===== src/rtl/alu_seq.sv =====
// ---------------------------------------------------------------------------
// alu_seq -- registered execution unit for the datapath.
//
// Purpose:
//   This is the registered successor to the 4-bit combinational ALU. It is
//   parametrised and keeps the same eight operations (four logic, four
//   arithmetic) and the Z/C/S flags. It adds the following:
//     - a result/flag accumulator (R, RH, z, c, s) that holds its value
//       between operations;
//     - a start/busy/done handshake;
//     - operand chaining, where operand A is taken from the current R;
//     - an iterative shift-add unsigned multiply. It performs one step per
//       cycle and produces a 2*WIDTH-bit product in {RH,R}.
//
// Parameters:
//   WIDTH   operand/result width in bits (>= 2)
//   CNTW    multiply iteration counter width (derived from WIDTH)
//
// Ports:
//   clk      in   rising-edge clock
//   reset    in   synchronous, active-high reset
//   start    in   launch an operation (sampled only while busy=0)
//   arit     in   0 = logic group, 1 = arithmetic group
//   Op       in   operation select within the group
//   mul      in   1 = unsigned multiply (overrides arit/Op)
//   acc_sel  in   1 = operand A comes from the R register
//   A, B     in   operands
//   R        out  result register (low half of the product for mul)
//   RH       out  high half of the product; 0 after non-mul ops
//   z, c, s  out  zero / carry / sign flags
//   busy     out  multiply in progress
//   done     out  one-cycle pulse: R/RH/flags just updated
//   v        out  signed overflow flag (only when ALU_OVERFLOW_EN is defined)
//
// Optional feature:
//   Defining the macro ALU_OVERFLOW_EN adds the v port. The v port gives
//   two's-complement overflow for the arithmetic group. It is 0 for logic
//   operations and for mul.
// ---------------------------------------------------------------------------
module alu_seq #(
  parameter  int WIDTH = 8,
  localparam int CNTW  = $clog2(WIDTH) + 1
) (
  input  logic             clk,
  input  logic             reset,
  input  logic             start,
  input  logic             arit,
  input  logic [1:0]       Op,
  input  logic             mul,
  input  logic             acc_sel,
  input  logic [WIDTH-1:0] A,
  input  logic [WIDTH-1:0] B,
  output logic [WIDTH-1:0] R,
  output logic [WIDTH-1:0] RH,
  output logic             z,
  output logic             c,
  output logic             s,
  output logic             busy,
  output logic             done
`ifdef ALU_OVERFLOW_EN
  ,
  output logic             v
`endif
);

  localparam logic [WIDTH:0]   ONE_X    = (WIDTH+1)'(1);
  localparam logic [CNTW-1:0]  CNT_ONE  = CNTW'(1);
  localparam logic [CNTW-1:0]  CNT_LOAD = CNTW'(WIDTH);
  // The counter value that decrements to 1, ending the MUL phase.
  localparam logic [CNTW-1:0]  CNT_LAST = CNTW'(2);

  typedef enum logic [1:0] {
    IDLE = 2'd0,
    MUL  = 2'd1,
    FIN  = 2'd2
  } state_t;

  state_t              state;
  logic [CNTW-1:0]     cnt;
  logic [WIDTH-1:0]    mcand_p1;
  logic [2*WIDTH-1:0]  prod_p1;

  logic [WIDTH-1:0]    a_op;
  logic [WIDTH:0]      alu_res;
  logic [2*WIDTH-1:0]  prod_next;
  logic                launch;
  logic                launch_mul;

  // -------------------------------------------------------------------------
  // Single-cycle ALU. The result is WIDTH+1 bits and bit WIDTH is the carry.
  // Subtraction and negation use the "+1 inversion" form. As a result,
  // A-B with A>=B gives carry=1, and negating 0 also gives carry=1.
  // -------------------------------------------------------------------------
  function automatic logic [WIDTH:0] alu_calc(
    input logic             ar,
    input logic [1:0]       op_sel,
    input logic [WIDTH-1:0] a,
    input logic [WIDTH-1:0] b
  );
    logic [WIDTH:0] a_x;
    logic [WIDTH:0] b_x;
    logic [WIDTH:0] res;
    a_x = {1'b0, a};
    b_x = {1'b0, b};
    res = '0;
    if (!ar) begin
      unique case (op_sel)
        2'b00:   res = a_x & b_x;
        2'b01:   res = a_x | b_x;
        2'b10:   res = a_x ^ b_x;
        default: res = {1'b0, ~a};
      endcase
    end else begin
      unique case (op_sel)
        2'b00:   res = a_x + b_x;
        2'b01:   res = a_x + {1'b0, ~b} + ONE_X;
        2'b10:   res = {1'b0, ~a} + ONE_X;
        default: res = {1'b0, ~b} + ONE_X;
      endcase
    end
    return res;
  endfunction

  // -------------------------------------------------------------------------
  // One shift-add multiply step.
  //
  // The product register starts as {0, multiplier}. On each step, the
  // multiplicand is added into the high half when the current low bit is 1.
  // The whole register is then shifted right by one. The carry of the
  // addition enters at the top, so after WIDTH steps the register holds
  // the full product.
  // -------------------------------------------------------------------------
  function automatic logic [2*WIDTH-1:0] mul_step(
    input logic [2*WIDTH-1:0] prod,
    input logic [WIDTH-1:0]   mcand
  );
    logic [WIDTH:0] hi;
    hi = {1'b0, prod[2*WIDTH-1:WIDTH]};
    if (prod[0]) begin
      hi = hi + {1'b0, mcand};
    end
    return {hi, prod[WIDTH-1:1]};
  endfunction

`ifdef ALU_OVERFLOW_EN
  // Signed overflow of the arithmetic group.
  // This is decided from sign bits only.
  function automatic logic ovf_calc(
    input logic             ar,
    input logic [1:0]       op_sel,
    input logic [WIDTH-1:0] a,
    input logic [WIDTH-1:0] b,
    input logic [WIDTH-1:0] r
  );
    logic [WIDTH-1:0] min_neg;
    logic             ovf;
    min_neg = {1'b1, {(WIDTH-1){1'b0}}};
    ovf     = 1'b0;
    if (ar) begin
      unique case (op_sel)
        2'b00:   ovf = (a[WIDTH-1] == b[WIDTH-1]) && (r[WIDTH-1] != a[WIDTH-1]);
        2'b01:   ovf = (a[WIDTH-1] != b[WIDTH-1]) && (r[WIDTH-1] != a[WIDTH-1]);
        2'b10:   ovf = (a == min_neg);
        default: ovf = (b == min_neg);
      endcase
    end
    return ovf;
  endfunction
`endif

  // Operand selection and combinational results, used at the launch edge
  // and by the final multiply step.
  always_comb begin
    a_op       = acc_sel ? R : A;
    alu_res    = alu_calc(arit, Op, a_op, B);
    prod_next  = mul_step(prod_p1, mcand_p1);
    launch     = (state == IDLE) && start;
    launch_mul = launch && mul;
  end

  // ---- stage p1: multiplier data registers ----
  // These registers are only meaningful while in MUL/FIN. They are reloaded
  // at every multiply launch, so they need no reset.
  always_ff @(posedge clk) begin
    if (launch_mul) begin
      mcand_p1 <= a_op;
      prod_p1  <= {{WIDTH{1'b0}}, B};
    end else if (state == MUL) begin
      prod_p1  <= prod_next;
    end
  end

  // ---- stage p1: control FSM and architectural result/flag registers ----
  always_ff @(posedge clk) begin
    if (reset) begin
      state <= IDLE;
      cnt   <= '0;
      R     <= '0;
      RH    <= '0;
      z     <= 1'b1;
      c     <= 1'b0;
      s     <= 1'b0;
      busy  <= 1'b0;
      done  <= 1'b0;
`ifdef ALU_OVERFLOW_EN
      v     <= 1'b0;
`endif
    end else begin
      done <= 1'b0;
      unique case (state)
        IDLE: begin
          if (launch_mul) begin
            cnt   <= CNT_LOAD;
            busy  <= 1'b1;
            state <= MUL;
          end else if (launch) begin
            R    <= alu_res[WIDTH-1:0];
            RH   <= '0;
            z    <= (alu_res[WIDTH-1:0] == '0);
            // The logic group defines c and s as 0, even though the result
            // MSB may be set.
            c    <= arit & alu_res[WIDTH];
            s    <= arit & alu_res[WIDTH-1];
            done <= 1'b1;
`ifdef ALU_OVERFLOW_EN
            v    <= ovf_calc(arit, Op, a_op, B, alu_res[WIDTH-1:0]);
`endif
          end
        end

        MUL: begin
          cnt <= cnt - CNT_ONE;
          if (cnt == CNT_LAST) begin
            state <= FIN;
          end
        end

        FIN: begin
          // The final step is taken here, and the product is written in
          // the same edge.
          R     <= prod_next[WIDTH-1:0];
          RH    <= prod_next[2*WIDTH-1:WIDTH];
          z     <= (prod_next == '0);
          c     <= |prod_next[2*WIDTH-1:WIDTH];
          s     <= prod_next[2*WIDTH-1];
          busy  <= 1'b0;
          done  <= 1'b1;
          cnt   <= '0;
          state <= IDLE;
`ifdef ALU_OVERFLOW_EN
          v     <= 1'b0;
`endif
        end

        default: begin
          busy  <= 1'b0;
          state <= IDLE;
        end
      endcase
    end
  end

endmodule


===== config.mk =====
export PLATFORM = asap7
export DESIGN_NAME = alu_seq
export DESIGN_NICKNAME = d
export VERILOG_FILES = /design/src/rtl/alu_seq.sv
export SDC_FILE = /design/constraint.sdc
export NUM_CORES = 1
export LEC_CHECK = 0
export BUFFER_PORTS_ARGS = -buffer_cell BUFx3_ASAP7_75t_R
export CAP_MARGIN = 40
export CORE_UTILIZATION = 35
export CORNER = TC
export DETAILED_ROUTE_END_ITERATION = 10
export SYNTH_ARGS = -nofsm -noshare
export SYNTH_HDL_FRONTEND = slang
export SYNTH_SLANG_ARGS = --single-unit

===== constraint.sdc =====
# times in ps, capacitances in fF
create_clock -name clk -period 480 [get_ports clk]
set_input_delay 72 -clock clk [delete_from_list [all_inputs] [get_ports clk]]
set_output_delay 72 -clock clk [all_outputs]
set_load 1 [all_outputs]

=== Word-level counts from Yosys, hierarchy flattened ===
Cells that the tools add are included.

* Flip-flop bits (word level): 51
* Bits of input ports: 24
* Output and inout port bits: 21

* Add/subtract/negate cells: 7
* Equality and inequality tests: 9
* Mux-type cells: 32
* Bitwise logic cells: 8
* Reduce and logical (&&, ||, !) cells: 14

{| class="wikitable"
|+ Operators by type and width
! operator !! number
|-
| two-way mux 8 bit || 7
|-
| one-hot mux 8 bit (2 select lines) || 2
|-
| adder 8 x 8 -> 9 bit || 3
|-
| one-hot mux 9 bit (3 select lines) || 1
|-
| one-hot mux 8 bit (3 select lines) || 1
|-
| adder 8 x 1 -> 9 bit, second input constant || 2
|-
| two-way mux 9 bit || 2
|-
| logical NOT 16 bit || 1
|-
| NOT 8 bit || 2
|-
| one-hot mux 4 bit (3 select lines) || 1
|-
| one-hot mux 1 bit (2 select lines) || 5
|-
| adder 9 x 1 -> 9 bit, second input constant || 1
|-
| two-way mux 1 bit || 9
|-
| bitwise AND 8 bit || 1
|-
| logical NOT 8 bit || 1
|-
| bitwise OR 8 bit || 1
|-
| OR reduction 8 bit || 1
|-
| XOR 8 bit || 1
|-
| != test 2 bit, second input constant || 3
|-
| AND reduction 2 bit || 3
|-
| == test 2 x 1 -> 1 bit, second input constant || 2
|-
| == test 2 bit, second input constant || 2
|-
| == test 4 x 2 -> 1 bit, second input constant || 1
|-
| logical NOT 2 bit || 2
|-
| 11 further kinds || 15
|}

=== Depth between registers and ports, before layout ===
Gate-level depths: netlist of the first run.

* Depth after elaboration: 9
* Mapped depth: 15
* Gate-level depth less buffers: 14

=== Worst setup path before layout of the first run ===
OpenSTA, ideal clock, no wires.

* Path type: input port to flip-flop
* Start: in acc_sel
* End: reg z
* Setup time: 15.5 ps
* Data arrival time: 450.8 ps
* Data required time: 464.5 ps
* Path slack: 13.7 ps
* Cell stages on the path: 15
* Buffers on the path: 1
* Cells stage by stage: INVx4 -> BUFx12f -> NAND2x2 -> AO33x2 -> OR3x1 -> OA211x2 -> NOR2x1 -> MAJx2 -> MAJx2 -> FAx1 -> NOR2x1 -> AO221x1 -> OAI21x1 -> AND5x1 -> OR3x2

* Cells in the longest elaborated chain, start to end: 9

{| class="wikitable"
|+ Ends and longest elaborated chain
! element !! line !! RTL
|-
| start, declared || 50 || <nowiki>input logic acc_sel,</nowiki>
|-
| two-way mux 8 bit * || 174 || <nowiki>a_op = acc_sel ? R : A;</nowiki>
|-
| adder 8 x 8 -> 9 bit / NOT 8 bit (equally long branches) || 116, 111, 117 ||
|-
| adder 9 x 1 -> 9 bit / adder 8 x 1 -> 9 bit (equally long branches) || 116, 117 ||
|-
| one-hot mux 9 bit (3 select lines) || 114 || <nowiki>unique case (op_sel)</nowiki>
|-
| two-way mux 9 bit * || 106 || <nowiki>if (!ar) begin</nowiki>
|-
| logical NOT 8 bit * || 219 || <nowiki>z <= (alu_res[WIDTH-1:0] == '0);</nowiki>
|-
| two-way mux 1 bit * || 216 || <nowiki>end else if (launch) begin</nowiki>
|-
| two-way mux 1 bit * || 212 || <nowiki>if (launch_mul) begin</nowiki>
|-
| one-hot mux 1 bit (2 select lines) * || 210 || <nowiki>unique case (state)</nowiki>
|-
| end signal, assigned || 219 ||
|-
| end signal, assigned || 243 || <nowiki>z <= (prod_next == '0);</nowiki>
|-
| end, declared || 55 || <nowiki>output logic z,</nowiki>
|}

Every way passes the cells marked *; elsewhere a longest branch is shown, timed or not. The select of a mux whose other input is x is not followed.
A chain may end at the register's enable or synchronous reset.

=== Final worst setup path of the first run ===
* Start: reg R[0]
* End: reg z

* Cells in the longest elaborated chain, start to end: 9

{| class="wikitable"
|+ Ends and longest elaborated chain
! element !! line !! RTL
|-
| start, declared || 53 || <nowiki>output logic [WIDTH-1:0] R,</nowiki>
|-
| start signal, assigned || 217 || <nowiki>R <= alu_res[WIDTH-1:0];</nowiki>
|-
| start signal, assigned || 241 || <nowiki>R <= prod_next[WIDTH-1:0];</nowiki>
|-
| two-way mux 8 bit * || 174 ||
|-
| adder 8 x 8 -> 9 bit / NOT 8 bit (equally long branches) || 116, 111, 117 ||
|-
| adder 9 x 1 -> 9 bit / adder 8 x 1 -> 9 bit (equally long branches) || 116, 117 ||
|-
| one-hot mux 9 bit (3 select lines) || 114 ||
|-
| two-way mux 9 bit * || 106 ||
|-
| logical NOT 8 bit * || 219 ||
|-
| two-way mux 1 bit * || 216 ||
|-
| two-way mux 1 bit * || 212 ||
|-
| one-hot mux 1 bit (2 select lines) * || 210 ||
|}

Marked as above.

==> results of run 1 <==
-- timing repair --
action	4_1_cts	5_1_grt
setup buffers	0	3
resized for setup	0	1
setup endpoints to repair	0	1
-- per-stage QoR --
| stage | utilization | setup WS, ps |
|---|---|---|
| after floorplan | - | 13.71 |
| after global placement | 0.3966 | -18.16 |
| after detailed placement | 0.3966 | -23.61 |
| after CTS | 0.4016 | 9.096 |
| after global routing | 0.4034 | 0.04335 |
| final | 0.4034 | 10.46 |
-- worst paths after layout --
check	slack, ps	depth (start not counted)	start	end
worst max register to register	10	14	R[0]	z
worst max-delay path	10	14	R[0]	z
worst min register to register	65	2	RH[6]	RH[6]
worst min-delay path	42	2	B[7]	prod_p1[7]
-- registers in the layout, indices dropped and copies added, names as in the netlist --
| register | cells |
|---|---|
| z | 1 |
| busy | 1 |
| state | 2 |
| c | 1 |
| R | 8 |
| mcand_p1 | 8 |
| RH | 8 |
| cnt | 4 |
| prod_p1 | 16 |
| done | 1 |
| s | 1 |
-- power by group --
group	internal [mW]	switching, mW	total [mW]
Combinational	0.119	0.103	0.222
Clock	0.0324	0.0407	0.0730
Sequential	0.155	0.0201	0.175
-- critical path, delay by kind of cell, from the launching register on --
family	cells	cell delay [ps]
AND/OR/NAND/NOR	6	197
XOR/XNOR	2	61
flip-flops	1	60
AO/OA/AOI/OAI	3	59
buffers and inverters	2	42
adder cells (fa/ha/maj)	1	38
-- cell families (layout without fill, tap and decap cells) --
logic type | after synthesis | count (layout) | synth area share
AOI/OAI and AO/OA | 160 | 160 | 0.2973
adders and majority gates | 30 | 30 | 0.06715
and+or+nand+nor | 180 | 180 | 0.2579
DFF | 51 | 51 | 0.2322
xor gates and xnor gates | 26 | 26 | 0.06533
buffers and inverters | 89 | 143 | 0.08013
-- synthesized netlist by cell type (2+ instances only) --
cell,n,area [sq um]
MAJx2,25,3.281
AND5x1,5,0.5832
OAI22x1,4,0.5832
AOI21x1,5,0.5832
AOI221x1,3,0.6124
OR3x1,22,1.925
INVx2,3,0.1750
OA21x2,37,3.776
AO33x2,2,0.2916
XOR2x2,9,1.443
XNOR2x2,16,2.566
OA22x2,9,1.312
OR4x1,7,0.7144
AND4x1,5,0.5103
AND2x4,2,0.2916
DFFHQNx1,51,14.87
OA211x2,12,1.400
NAND2x2,4,0.5832
FAx1,5,1.021
AO32x1,18,2.100
AO221x1,6,0.8748
INVx1,55,2.406
BUFx2,27,1.968
OA222x2,3,0.5249
OA31x2,8,1.750
AND3x1,11,0.9623
NOR2x1,35,3.062
OAI21x1,9,1.050
AO21x1,40,3.499
OR2x2,14,1.225
AND2x2,39,3.412
NAND2x1,33,2.887
-- metal layers --
layer,vias to the layer above,routed length [microns],track usage,share of wire
M7,-,0,0,0
M6,0,0,0,0
M5,0,24,0.01046,0.015
M4,23,122,0.01396,0.079
M3,266,793,0.1640,0.51
M2,2858,612,0.1800,0.39
M1,1983,-,-,-
-- area by class of cell --
class	instances	area, sq um
fill	916	106.6
clock inverter	1	0.07290
timing repair buffer	76	6.648
clock buffer	7	0.8311
inverter	59	2.668
sequential	51	14.87
tap	98	2.858
multi-input combinational	396	44.10
==> results.yml, run 1 <==
die:
  core_area_sq_um: 178.6
  start_util: 0.3586
  die_x_microns: 15.53
  rows: 49
  pin_count: 45
  die_h_microns: 15.53
  die_area_sq_um: 241.1
synthesis:
  syn_area_per_cell_sq_um: 0.1195
  yosysSeqAreaShare: 0.2322
  yosys_warnings: 1
  syn_nets: 565
  postSynthCellCount: 536
  syn_area_sq_um: 64.05
  synthArstFlopShare: 0
  ys_ff_latch: 51
  yosysUniqueCellTypes: 44
  synth-main-ff-cell: "DFFHQNx1"
timing:
  hold_viol: 0
  slew_viol_final: 0
  setup-violations-final: 0
  worst_slew_pin_slew_ps: 127.7
  slew_headroom: 0.6009
  tns_ps: 0
  fin_hold_ws_ps: 42.36
  max_freq_mhz: 2130
  rsz0062_at_grt: "false"
  period_share: 0.9782
  period_needed_ps: 469.5
  finClkSkew_ps: 3.724
pwr:
  fin_total_pwr_mw: 0.4701
  p_per_area_nw_per_um2: 6525
  p_leak_nw: 62.48
  peakVddDrop_uv: 1986
final_layout:
  antenna_cells: 0
  mostFrequentLayoutCells: "BUFx3, INVx1, DFFHQNx1, AO21x1, AND2x2"
  drive_gt1_frac: 0.4661
  nets: 618
  synthToLayoutAreaGrowth_pct: 12.50
  layout_commonest_cell: "BUFx3"
  stdcell_count: 688
  final_cell_area_sq_um: 72.05
drt:
  drt-total-wl_microns: 1552
  vias: 5130
  drt_iter0_drc: 146
  postRouteAntennaNets: 0
  remaining_drc_errors: 0
  drt-wirelength-per-cell_microns: 2.256
  vias_per_cell: 7.456
  first_pass_iters: 4
critical_path:
  critPathArrivalTime_ps: 518
  crit_fanout: 3
  start_kind: "flop"
  cp-end-kind: "flop"
  cp_cell_sequence: "INVx1, BUFx3, AND2x2, OR3x1, FAx1, AND2x2, AO21x1, XNOR2x2, XNOR2x2, AO21x1, OAI22x1, AND5x1, AND5x1, OR3x2"
  crit_type: "reg -> reg"
  required_ps: 528
  max_stage_delay_ps: 60
  slowest_stage: "DFFHQNx1"
cts:
  clkSlewWorstSetupHoldPaths_ps: 29
  clockRootBuffer: "BUFx4"
  numCtsBuffers: 5
  clk_latency_ps: 59
  cts_tree: "done"
  cts_buffer_depth: 2
  clock-sinks: 51
  htreeDepth: 2
  hold_buffers: 0
placed_design:
  io_buffer_count: 44
  dpl-instance-area_sq_um: 70.83
  dpl.hpwl_microns: 1208
  placed_cells: 677
  gp_congestion: 0.5632
hold_path:
  hold_class: "in -> reg"
global_route:
  grt_overflow_total: 0
  grtUsageTotal: 0.07669
  grt_max_degree: 25
  grt_pass1_vias: 4671
  grt_pass1_wl_microns: 2406
job:
  drv_cap: 0
status:
  status: "complete, no violations"
Power figures use the tool's default switching activity.
==> run 2, diff against run 1 <==
- CORE_ASPECT_RATIO: not set -> 1.1
==> run 2 against run 1 <==
Clock power rose by 19%. Critical path type unchanged. Largest cell class unchanged. Sequential cell count did not move. Setup slack improved by 2.0 ps. Highest routed layer unchanged. Clock-buffer cell count did not move. Register-to-register slack improved by 2 ps.
==> results.yml, run 2 (synthesis gave the netlist of run 1 again) <==
drt:
  remaining_drc_errors: 0
  drt-total-wl_microns: 1463
  drt-wirelength-per-cell_microns: 2.114
  vias_per_cell: 7.249
  drt_iter0_drc: 150
  first_pass_iters: 4
  postRouteAntennaNets: 0
  vias: 5016
pwr:
  peakVddDrop_uv: 1951
  p_leak_nw: 62.47
  p_per_area_nw_per_um2: 6628
placed_design:
  dpl.hpwl_microns: 1156
  gp_congestion: 0.5234
  io_buffer_count: 44
  placed_cells: 684
  place_ws_ps: -20.47
critical_path:
  rr_worst_depth: 14
  critPathArrivalTime_ps: 516
  cp-end-kind: "flop"
  required_ps: 529
  start_kind: "flop"
  crit_fanout: 3
  crit_type: "reg -> reg"
timing:
  hold_viol: 0
  finClkSkew_ps: 4.015
  period_needed_ps: 467.6
  tns_ps: 0
  worst_slack_ps: 12.42
  slew_viol_final: 0
  period_share: 0.9741
  worst_slew_pin_slew_ps: 129.1
  setup-violations-final: 0
  rsz0062_at_grt: "false"
  max_freq_mhz: 2139
  fin_hold_ws_ps: 39.58
  slew_headroom: 0.5965
die:
  pin_count: 45
  core_area_sq_um: 180.4
  start_util: 0.3550
  rows: 52
  die_x_microns: 14.90
  die_h_microns: 16.19
  die_area_sq_um: 241.2
cts:
  numCtsBuffers: 5
  cts_buffer_depth: 2
  htreeDepth: 2
  clk_latency_ps: 59
  clockRootBuffer: "BUFx4"
  clkSlewWorstSetupHoldPaths_ps: 30
  clock-sinks: 51
  cts_tree: "done"
final_layout:
  mostFrequentLayoutCells: "BUFx3, INVx1, DFFHQNx1, AO21x1, AND2x2"
  drive_gt1_frac: 0.4626
  stdcell_count: 692
  multi_input_area_sq_um: 44.05
  nets: 616
  seq_area_sq_um: 14.87
  utilization: 0.4005
  fillers: 911
  largest_reg_flops: 16
  top_register: "prod_p1"
  synthToLayoutAreaGrowth_pct: 12.82
  antenna_cells: 0
  layout_commonest_cell: "BUFx3"
global_route:
  grt_pass1_vias: 4599
  grt_max_degree: 24
  grt_pass1_wl_microns: 2319
  grtUsageTotal: 0.07325
  grt_overflow_total: 0
hold_path:
  hold_class: "in -> reg"
  holdPathStages: 2
job:
  drv_cap: 0
status:
  status: "complete, no violations"
-- run 2: cell count changes in the layout (fill, tap and decap cells not counted) --
| cell | previous run | this run |
|---|---|---|
| INVx5 | 0 | 1 |
| NAND2x2 | 5 | 4 |
| NAND2x1 | 32 | 33 |
| INVx3 | 1 | 0 |
| BUFx24 | 0 | 1 |
| BUFx10 | 1 | 0 |
| BUFx3 | 76 | 74 |
-- run 2: per-stage QoR --
| stage | cell area (sq um) | power, mW |
|---|---|---|
| after floorplan | 64.05 | 0.3667 |
| after global placement | 71.09 | 0.3956 |
| after detailed placement | 71.09 | 0.3971 |
| final | 72.26 | 0.4789 |
| after global routing | 72.26 | 0.4944 |
| after CTS | 72.26 | 0.4801 |
-- run 2: critical path, cell delays in order (launching register included) --
cell      delay [ps]
DFFHQNx1          62
INVx1             20
FAx1              27
INVx1             23
FAx1              29
MAJx2             36
MAJx2             31
MAJx2             30
MAJx2             28
XOR2x2            32
AND2x2            20
XNOR2x2           38
OR4x1             42
OAI22x1           18
OR3x2             20
-- run 2: timing repair --
item	in CTS	in global routing
resized for setup	0	0
hold buffers	0	0
setup buffers	0	0
endpoints found under the setup margin	0	1
hold endpoints to repair	0	0
-- run 2: cell type report --
| cell class | count | share of cell area |
|---|---|---|
| Tap cell | 104 | 0.04197 |
| Multi-Input combinational cell | 396 | 0.6096 |
| Sequential cell | 51 | 0.2058 |
| Timing Repair Buffer | 74 | 0.08959 |
| Clock buffer | 7 | 0.01473 |
| Inverter | 59 | 0.03692 |
| Clock inverter | 1 | 0.001412 |
-- run 2: report_power, final --
group	leakage (nW)	internal (mW)	switching [mW]
combinational	49.5	0.118	0.0988
clock	1.58	0.0448	0.0422
sequential	11.4	0.155	0.0200
-- run 2: worst paths after layout --
kind,slack (ps),startpoint,endpoint
max,12,prod_p1[9],z
min,40,B[7],prod_p1[7]
max reg2reg,12,prod_p1[9],z
min reg2reg,65,RH[4],RH[4]
-- run 2: per-layer routing --
layer	part of all wire	up-vias	GRT usage	routed length, microns
M1	-	1979	-	-
M2	0.40	2775	0.1701	581
M3	0.51	234	0.1568	741
M4	0.080	28	0.01422	117
M5	0.016	0	0.01072	23
M6	0	0	0	0
M7	0	-	0	0
==> run 3, diff against run 2 <==
- PLACE_DENSITY: not set -> 0.53
==> run 3 against run 2 <==
Global-route usage is 0.28 points higher. Clock power is 16% lower. Combinational power hardly changed. Clock skew is 0.099 ps lower.
==> results.yml, run 3 (synthesis gave the netlist of run 1 again) <==
status:
  status: "complete, no violations"
final_layout:
  layout_commonest_cell: "BUFx3"
  synthToLayoutAreaGrowth_pct: 12.98
  mostFrequentLayoutCells: "BUFx3, INVx1, DFFHQNx1, AO21x1, AND2x2"
  largest_reg_flops: 16
  multi_input_area_sq_um: 44.10
  top_register: "prod_p1"
  stdcell_count: 695
  seq_area_sq_um: 14.87
  antenna_cells: 0
  utilization: 0.4010
  nets: 619
  fillers: 961
  drive_gt1_frac: 0.4670
global_route:
  grtUsageTotal: 0.07602
  grt_overflow_total: 0
  grt_pass1_wl_microns: 2376
  grt_pass1_vias: 4581
  grt_max_degree: 22
die:
  rows: 52
  die_h_microns: 16.19
  start_util: 0.3550
  pin_count: 45
  die_x_microns: 14.90
  core_area_sq_um: 180.4
  die_area_sq_um: 241.2
cts:
  htreeDepth: 2
  clkSlewWorstSetupHoldPaths_ps: 30
  clockRootBuffer: "BUFx4"
  cts_buffer_depth: 2
  cts_tree: "done"
  clock-sinks: 51
  clk_latency_ps: 60
  numCtsBuffers: 5
drt:
  m4_length_microns: 94
  vias: 4943
  wl_m2_microns: 617
  vias_per_cell: 7.112
  dr_wl_m3_microns: 777
  remaining_drc_errors: 0
  drt-wirelength-per-cell_microns: 2.177
  postRouteAntennaNets: 0
  drt-total-wl_microns: 1513
  first_pass_iters: 4
  drt_iter0_drc: 130
placed_design:
  place_ws_ps: -18.76
  io_buffer_count: 44
  dpl.hpwl_microns: 1193
  gp_congestion: 0.5158
  placed_cells: 685
timing:
  setup-violations-final: 0
  slew_headroom: 0.6436
  period_share: 0.9687
  max_freq_mhz: 2151
  finClkSkew_ps: 3.916
  period_needed_ps: 465.0
  worst_slew_pin_slew_ps: 114.1
  slew_viol_final: 0
  hold_viol: 0
  worst_slack_ps: 15.03
critical_path:
  required_ps: 530
  slowest_stage: "DFFHQNx1"
  crit_type: "reg -> reg"
  start_kind: "flop"
  crit_fanout: 3
  cp_cell_sequence: "INVx1, BUFx3, AND2x2, OR3x1, FAx1, AND2x2, AO21x1, XNOR2x2, XNOR2x2, AO21x1, OAI22x1, AND5x1, AND5x1, OR3x2"
  max_stage_delay_ps: 62
  critPathArrivalTime_ps: 515
  cp-end-kind: "flop"
pwr:
  p_leak_nw: 62.77
  peakVddDrop_uv: 2036
  p_per_area_nw_per_um2: 6469
job:
  drv_cap: 0
hold_path:
  hold_class: "in -> reg"
==> run 3: changes by cell type in the layout (fill, tap and decap cells not counted), sizes merged <==
cell / previous run / this run
BUF: 81 / 83
INV: 60 / 61
==> run 3: through the flow <==
| step | area (sq um) | hold slack, ps | power [mW] | TNS, ps |
|---|---|---|---|---|
| 2_1_floorplan | 64.05 | 63.50 | 0.3667 | 0 |
| 4_1_cts | 72.13 | 39.88 | 0.4662 | 0 |
| 5_1_grt | 72.36 | 38.13 | 0.4841 | -1.349 |
| 3_3_place_gp | 71.24 | 64.97 | 0.3969 | -14.31 |
| 6_report | 72.36 | 40.77 | 0.4681 | 0 |
| 3_5_place_dp | 71.24 | 65.32 | 0.3981 | -20.04 |
==> run 3: critical path, delay by kind of cell (launching register included) <==
family	cells	cell delay, ps
buffers and inverters	2	44
adders and majority gates	1	37
AOI/OAI and AO/OA	3	57
and+or+nand+nor	6	191
DFF	1	62
xor gates and xnor gates	2	62
==> run 3: power by group <==
| group | internal (mW) | leakage (nW) | total, mW | switching, mW |
|---|---|---|---|---|
| registers | 0.155 | 11.4 | 0.175 | 0.0199 |
| clock network | 0.0299 | 1.11 | 0.0731 | 0.0432 |
| logic | 0.120 | 50.2 | 0.220 | 0.0998 |
==> run 3: worst paths after layout <==
path	from	depth (start not counted)	to	slack, ps
setup reg to reg	R[0]	14	z	15
hold reg to reg	RH[6]	2	RH[6]	65
hold / removal	B[7]	2	prod_p1[7]	41
setup / recovery	R[0]	14	z	15
==> run 3: per-layer routing <==
layer | GRT usage | vias to the layer above | part of all wire
M1 | - | 1986 | -
M2 | 0.1755 | 2726 | 0.41
M3 | 0.1648 | 208 | 0.51
M4 | 0.01357 | 23 | 0.062
M5 | 0.01072 | 0 | 0.015
M6 | 0 | 0 | 0
M7 | 0 | - | 0
==> run 3: area by class of cell <==
class,instances,area share
clock inverters,2,0.002418
multi-input cells,396,0.6095
repair buffers,77,0.09389
clock buffers,6,0.009873
well taps,104,0.04191
inverters,59,0.03687
flip-flops and latches,51,0.2055
==> run 3: timing repair <==
item	in CTS	in global routing
setup buffers	0	2
gates resized for setup	0	1
hold buffers	0	0
endpoints found under the setup margin	0	1
